**src/rtl/rx_block_assembler.sv**
```systemverilog
// Collects a UART receive byte stream into an NBYTES-wide block with valid/ready output.
// Define RX_TIMEOUT_EN to abort partial frames after TIMEOUT_CYCLES of inter-byte silence.
module rx_block_assembler #(
    parameter int NBYTES         = 16,
    parameter int TIMEOUT_CYCLES = 100000
) (
    input  logic                      clk,
    input  logic                      reset,
    input  logic                      byte_valid,
    input  logic [7:0]                byte_in,
    input  logic                      frame_err,
    input  logic                      block_ready,
    output logic                      block_valid,
    output logic [8*NBYTES-1:0]       block_out,
    output logic [$clog2(NBYTES):0]   byte_count,
    output logic                      overrun,
    output logic                      abort
);
    localparam int BW = 8 * NBYTES;
    localparam int CW = $clog2(NBYTES) + 1;

    typedef enum logic [1:0] {IDLE, COLLECT, FULL} state_t;

    state_t          state_q, state_d;
    logic [BW-1:0]   shift_q, shift_d;
    logic [CW-1:0]   count_q, count_d;
    logic            overrun_q, overrun_d;
    logic            abort_q, abort_d;
    logic            good_byte;
    logic            bad_byte;
    logic            timeout_hit;
    logic [BW-1:0]   shifted;

    assign good_byte = byte_valid & ~frame_err;
    assign bad_byte  = byte_valid & frame_err;
    // Shift form that also holds for a single-byte block.
    assign shifted   = (shift_q << 8) | BW'(byte_in);

`ifdef RX_TIMEOUT_EN
    localparam int TW = $clog2(TIMEOUT_CYCLES);
    logic [TW-1:0] timer_q, timer_d;

    assign timeout_hit = (state_q == COLLECT) && (timer_q == TW'(TIMEOUT_CYCLES - 1));

    // Timer runs only while a frame stays in COLLECT with no new byte.
    always_comb begin
        timer_d = '0;
        if (state_q == COLLECT && state_d == COLLECT && !good_byte)
            timer_d = timer_q + TW'(1);
    end

    always_ff @(posedge clk or negedge reset) begin
        if (!reset) timer_q <= '0;
        else        timer_q <= timer_d;
    end
`else
    assign timeout_hit = 1'b0;
`endif

    always_comb begin
        // NOTE: every comb output gets a default first so no path can infer a latch.
        state_d   = state_q;
        shift_d   = shift_q;
        count_d   = count_q;
        overrun_d = 1'b0;
        abort_d   = 1'b0;
        unique case (state_q)
            IDLE: begin
                if (good_byte) begin
                    shift_d = shifted;
                    count_d = CW'(1);
                    state_d = (NBYTES == 1) ? FULL : COLLECT;
                end
            end
            COLLECT: begin
                if (good_byte) begin
                    shift_d = shifted;
                    count_d = count_q + CW'(1);
                    if (count_q + CW'(1) == CW'(NBYTES))
                        state_d = FULL;
                end else if (bad_byte || timeout_hit) begin
                    count_d = '0;
                    abort_d = 1'b1;
                    state_d = IDLE;
                end
            end
            FULL: begin
                // A good byte arriving with the handshake starts the next frame.
                if (block_ready) begin
                    if (good_byte) begin
                        shift_d = shifted;
                        count_d = CW'(1);
                        state_d = (NBYTES == 1) ? FULL : COLLECT;
                    end else begin
                        count_d = '0;
                        state_d = IDLE;
                    end
                end
                if (byte_valid && (!block_ready || frame_err))
                    overrun_d = 1'b1;
            end
            default: state_d = IDLE;
        endcase
    end

    always_ff @(posedge clk or negedge reset) begin
        if (!reset) begin
            // NOTE: the data register is reset too, since block_out must read zero out of reset.
            state_q   <= IDLE;
            shift_q   <= '0;
            count_q   <= '0;
            overrun_q <= 1'b0;
            abort_q   <= 1'b0;
        end else begin
            state_q   <= state_d;
            shift_q   <= shift_d;
            count_q   <= count_d;
            overrun_q <= overrun_d;
            abort_q   <= abort_d;
        end
    end

    assign block_valid = (state_q == FULL);
    assign block_out   = shift_q;
    assign byte_count  = count_q;
    assign overrun     = overrun_q;
    assign abort       = abort_q;

endmodule

```
**config.mk**
```make
export PLATFORM = ihp-sg13g2
export DESIGN_NAME = rx_block_assembler
export DESIGN_NICKNAME = d
export VERILOG_FILES = /design/src/rtl/rx_block_assembler.sv
export SDC_FILE = /design/constraint.sdc
export NUM_CORES = 1
export LEC_CHECK = 0
export BUFFER_PORTS_ARGS = -buffer_cell sg13g2_buf_2
export CAP_MARGIN = 30
export CELL_PAD_IN_SITES_DETAIL_PLACEMENT = 0
export CELL_PAD_IN_SITES_GLOBAL_PLACEMENT = 2
export CORE_MARGIN = 22
export CORE_UTILIZATION = 43
export DETAILED_ROUTE_END_ITERATION = 12
export HOLD_SLACK_MARGIN = 0.06
export PLACE_DENSITY_LB_ADDON = 0.1
export SETUP_SLACK_MARGIN = 0.02
export SLEW_MARGIN = 10
export SYNTH_ARGS = -nofsm -noshare
export SYNTH_HDL_FRONTEND = slang
export SYNTH_SLANG_ARGS = --single-unit
export TNS_END_PERCENT = 30
```
**constraint.sdc**
```tcl
create_clock -name clk -period 1.55 [get_ports clk]
set_input_delay 0.2325 -clock clk [delete_from_list [all_inputs] [get_ports clk]]
set_output_delay 0.2325 -clock clk [all_outputs]
set_load 0.02 [all_outputs]
```
Word-level counts from Yosys, hierarchy flattened
Cells that the tools add are included.

$add $sub $neg: 1. $mul: 0. Divide/modulo/power cells: 0. $lt $le $gt $ge: 0. Equality and inequality tests: 7. Shift operators: 0. Mux-type cells: 21. Bitwise gates (word level): 4. Reduce and logical (&&, ||, !) cells: 10.

Operators with widths (number): $mux W128 (2); $pmux W128 S2 (1); $or A128 B8 Y128 (1); $mux W5 (4); $pmux W5 S3 (1); $mux W2 (5); $reduce_and A4 Y1 (2); $mux W1 (7); $ne A3 B3 Y1 const B (2); $pmux W2 S3 (1); $add A5 B1 Y5 const B (1); $eq A5 B5 Y1 const B (1); $ne A2 B2 Y1 const B (2); $reduce_bool A3 Y1 (1); $and A1 B1 Y1 (2); $eq A2 B1 Y1 const B (1); $eq A2 B2 Y1 const B (1); $logic_not A2 Y1 (1); $reduce_and A2 Y1 (1); $reduce_bool A2 Y1 (1); $reduce_or A2 Y1 (1); $logic_and A1 B1 Y1 (1); $logic_not A1 Y1 (1); $logic_or A1 B1 Y1 (1); $not A1 Y1 (1).

Bits in registers: 137. Bits in latches: 0. Memory bits (writable): 0. Bits in read-only memories: 0. Input bits: 13. Output and inout port bits: 136. Word-level logic and storage cells: 48. Memories: 0.

Logic depth before layout (Yosys ltp)
Depth after elaboration: 5. Mapped depth: 6. Gate-level depth less buffers: 4.

Worst setup path after synthesis
OpenSTA, ideal clock, no wires.

Path type: in2reg. Start point: input block_ready. End point: register shift_q[10], in the netlist block_out[10]. Setup time: 0.122 ns. Arrival time: 0.883 ns. Required time: 1.428 ns. Setup slack: 0.544 ns. Stages on the path: 6. Path buffers: 2. Cell sequence: nor2b_2 -> nor2b_2 -> nor2_2 -> buf_16 -> buf_16 -> mux2_1.

Cells in the longest elaborated chain, start to end: 2.

Ends and longest elaborated chain: start: declaration (RTL line 12) `input logic block_ready,`; $ne A2 B2 Y1 (no line); $reduce_and A2 Y1 (no line); end signal: assignment (RTL line 116) `shift_q <= shift_d;`; end: declaration (RTL line 25) `logic [BW-1:0] shift_q, shift_d;`.

Every way passes these cells. A chain may end at the register's enable or synchronous reset.

Final worst setup path
Start point: input frame_err. End point: register shift_q[31], in the netlist block_out[31].

Cells in the longest elaborated chain, start to end: 5.

Ends and longest elaborated chain: start: declaration (RTL line 11) `input logic frame_err,`; $not A1 Y1 (*) (RTL line 34) `assign good_byte = byte_valid & ~frame_err;`; $and A1 B1 Y1 (*) (RTL line 34); $mux W128 (*); $mux W128; $pmux W128 S2 (*).

Mark *: on every way between the ends. The rest lies on a longest branch, timed or not. The select of a mux whose other input is x is not followed.

==> flow_metrics.env <==
export IMPL_outcome="finished, violations left"
export IMPL_violations="fanout limit"
export IMPL_syn_area_per_cell_sq_um=31.2
export IMPL_dpl_hpwl_mm=13.6
export IMPL_relSlewSlack=0.909
export IMPL_setup_viol=0
export IMPL_ctsHoldBuffers=9
export IMPL_post_cts_resized=0
export IMPL_slew_violations=0
export IMPL_drt_total_wl_mm=17.9
export IMPL_power_density_nw_per_um2=1110
export IMPL_worst_setup_path_start_kind="primary input"
export IMPL_grt_pass1_vias=3831
export IMPL_cts_setup_buffers=0
export IMPL_core_region_area_sq_um=23100
export IMPL_chipWidth_um=197
export IMPL_drtIter0Drc=100
export IMPL_ctsRootBufferMaster="buf_8"
export IMPL_tightest_slew_ns=0.229
export IMPL_path_clk_slew_ns=0.02
export IMPL_antenna_found_initial=0
export IMPL_grt_overflow=0
export IMPL_drv_fanout=1
export IMPL_critPathMaxFanout=8
export IMPL_drtAntennaViolNets=0
export IMPL_clock_latency_ns=0.36
export IMPL_metal3RoutedLength_mm=8.81
export IMPL_endpoint_kind="register"
export IMPL_vias=3216
export IMPL_rsz0062_at_grt="false"
export IMPL_finalHoldViolCount=0
export IMPL_post_route_period_util=0.816
export IMPL_p_leak_nw=744
export IMPL_path_class="in -> reg"
export IMPL_grt_pass1_wl_mm=27.2
export IMPL_h_tree_depth=5
export IMPL_dieArea_sq_um=38800
export IMPL_crit_top_cell="buf_2"
export IMPL_final_setup_tns_ns=0
export IMPL_synth_top_cell_area_share=0.667
export IMPL_critPathSlowestCell="dlygate4sd3_1"
export IMPL_metal4WireLength_um=1
export IMPL_cts_buffer_depth=3
export IMPL_rows=40
export IMPL_finalPower_mw=14.5
export IMPL_maxCapViolations=0
export IMPL_syn_nets=335
export IMPL_grt_use_total=0.0625
export IMPL_synth_seq_cells=137
export IMPL_vias_per_cell=5.60
export IMPL_num_io_pins=149
export IMPL_antenna_cells=0
export IMPL_worstPathArrival_ns=1.51
export IMPL_yosysTopAreaCell="dfrbpq_1"
export IMPL_netlist_area_sq_um=10100
export IMPL_cts_inserted_buffers=49
export IMPL_final_min_clock_period_ns=1.27
export IMPL_wl_per_cell_um=31.2
export IMPL_metal2_length_mm=9.07
export IMPL_yosysWarnings=1
export IMPL_remaining_drc_errors=0
export IMPL_fmax_mhz=790
export IMPL_synth_cells=322
export IMPL_first_pass_iters=4
export IMPL_die_h_um=197
export IMPL_yosysMostFrequentCell="dfrbpq_1"
export IMPL_hold_path_class="in -> reg"
export IMPL_gp_congestion=0.588
export IMPL_drive_gt1_frac=0.376
export IMPL_ys_seq_area_frac=0.667
export IMPL_synth_common_cells="dfrbpq_1 (137), mux2_1 (128), buf_16 (13), o21ai_1 (6), nand2b_1 (5)"
export IMPL_ys_flop_type="dfrbpq_1"
export IMPL_yosysUniqueCellTypes=24
export IMPL_routed_top_layer="Metal4"
export IMPL_fin_nets=580
export IMPL_critical_path_required_ns=1.79
export IMPL_crit_chain="dlygate4sd3_1 > buf_2 > nand2b_2 > nor2_2 > buf_2 > buf_2 > mux2_1"
export IMPL_nWellTaps=0
export IMPL_ir_drop_v=0.0156
export IMPL_finClkSkew_ns=0.00460
export IMPL_grt_max_degree=17
export IMPL_cts_tree="done"
export IMPL_area_delta_synth_final_pct=29.7
export IMPL_start_util=0.436
export IMPL_cts_sinks=137
export IMPL_critical_path_max_stage_delay_ns=0.36
export IMPL_hold_ws_ns=0.0842
export IMPL_port_buffers=148
export IMPL_synth_area_top_cells="dfrbpq_1 (67%), mux2_1 (23%), buf_16 (5.9%), o21ai_1 (0.54%), nand2b_1 (0.45%)"
[worst max-delay path, delay by kind of cell]
kind	cells	cell delay [ns]
muxes	1	0.18
buffers and inverters	4	0.79
and+or+nand+nor	2	0.31
[layout by cell type (no fill, tap or decap), drive strengths merged, types with 4 or more instances in the layout]
cell,instances
dfrbpq,137
buf,248
inv,11
mux2,128
nand2,4
nor2b,4
o21ai,6
nand2b,6
dlygate4sd3,9
nor2,5
[kinds of logic after synthesis]
| kind of cell | after synthesis | synth area share |
|---|---|---|
| compound gates | 13 | 0.0128 |
| xor+xnor | 1 | 0.00144 |
| buf+inv | 16 | 0.0620 |
| flops | 137 | 0.667 |
| mux | 128 | 0.231 |
| simple gates | 27 | 0.0258 |
[layer usage]
metal	track usage	vias to the layer above
Metal3	0.111	2
Metal2	0.142	1451
Metal1	-	1763
Metal5	0	-
Metal4	0	0
[metrics by stage]
stage | utilization | instance area, sq um | worst slack (ns) | instances
after floorplan | - | 10100 | 0.544 | 322
after global placement | 0.492 | 11400 | 0.274 | 507
after detailed placement | 0.492 | 11400 | 0.253 | 507
after CTS | 0.565 | 13100 | 0.284 | 574
after global routing | 0.565 | 13100 | 0.206 | 574
final | 0.565 | 13100 | 0.285 | 574
[state kept, by name (all words and copies together), names as in the netlist]
signal and flops:
block_out 128, byte_count 5, state_q 2, abort 1, overrun 1
[path summary, 6_finish.rpt]
kind	startpoint	end	slack (ns)	depth (start not counted)
max in group asynchronous	reset	block_out[54]$_DFFE_PN0P_	0.90	3
worst min-delay path	byte_valid	overrun$_DFF_PN0_	0.08	2
min in group asynchronous	reset	block_out[2]$_DFFE_PN0P_	0.23	2
worst max register to register	state_q[0]$_DFFE_PN0P_	block_out[31]$_DFFE_PN0P_	0.38	6
worst min register to register	block_out[126]$_DFFE_PN0P_	block_out[126]$_DFFE_PN0P_	0.31	1
worst max-delay path	frame_err	block_out[31]$_DFFE_PN0P_	0.28	7
[power breakdown]
| group | switching, mW | total [mW] | internal, mW |
|---|---|---|---|
| clock network | 1.24 | 4.31 | 3.07 |
| registers | 0.675 | 7.35 | 6.68 |
| logic | 1.43 | 2.85 | 1.41 |
| total | 3.34 | 14.5 | 11.2 |
[area by class of cell]
type | count | area, sq um
clock buffers | 49 | 1500
clock inverters | 9 | 49.0
fillers | 1176 | 10000
inverters | 2 | 10.9
multi-input cells | 169 | 2730
flip-flops and latches | 137 | 6710
repair buffers | 208 | 2050
No activity file was read; power rests on OpenSTA's default activity.
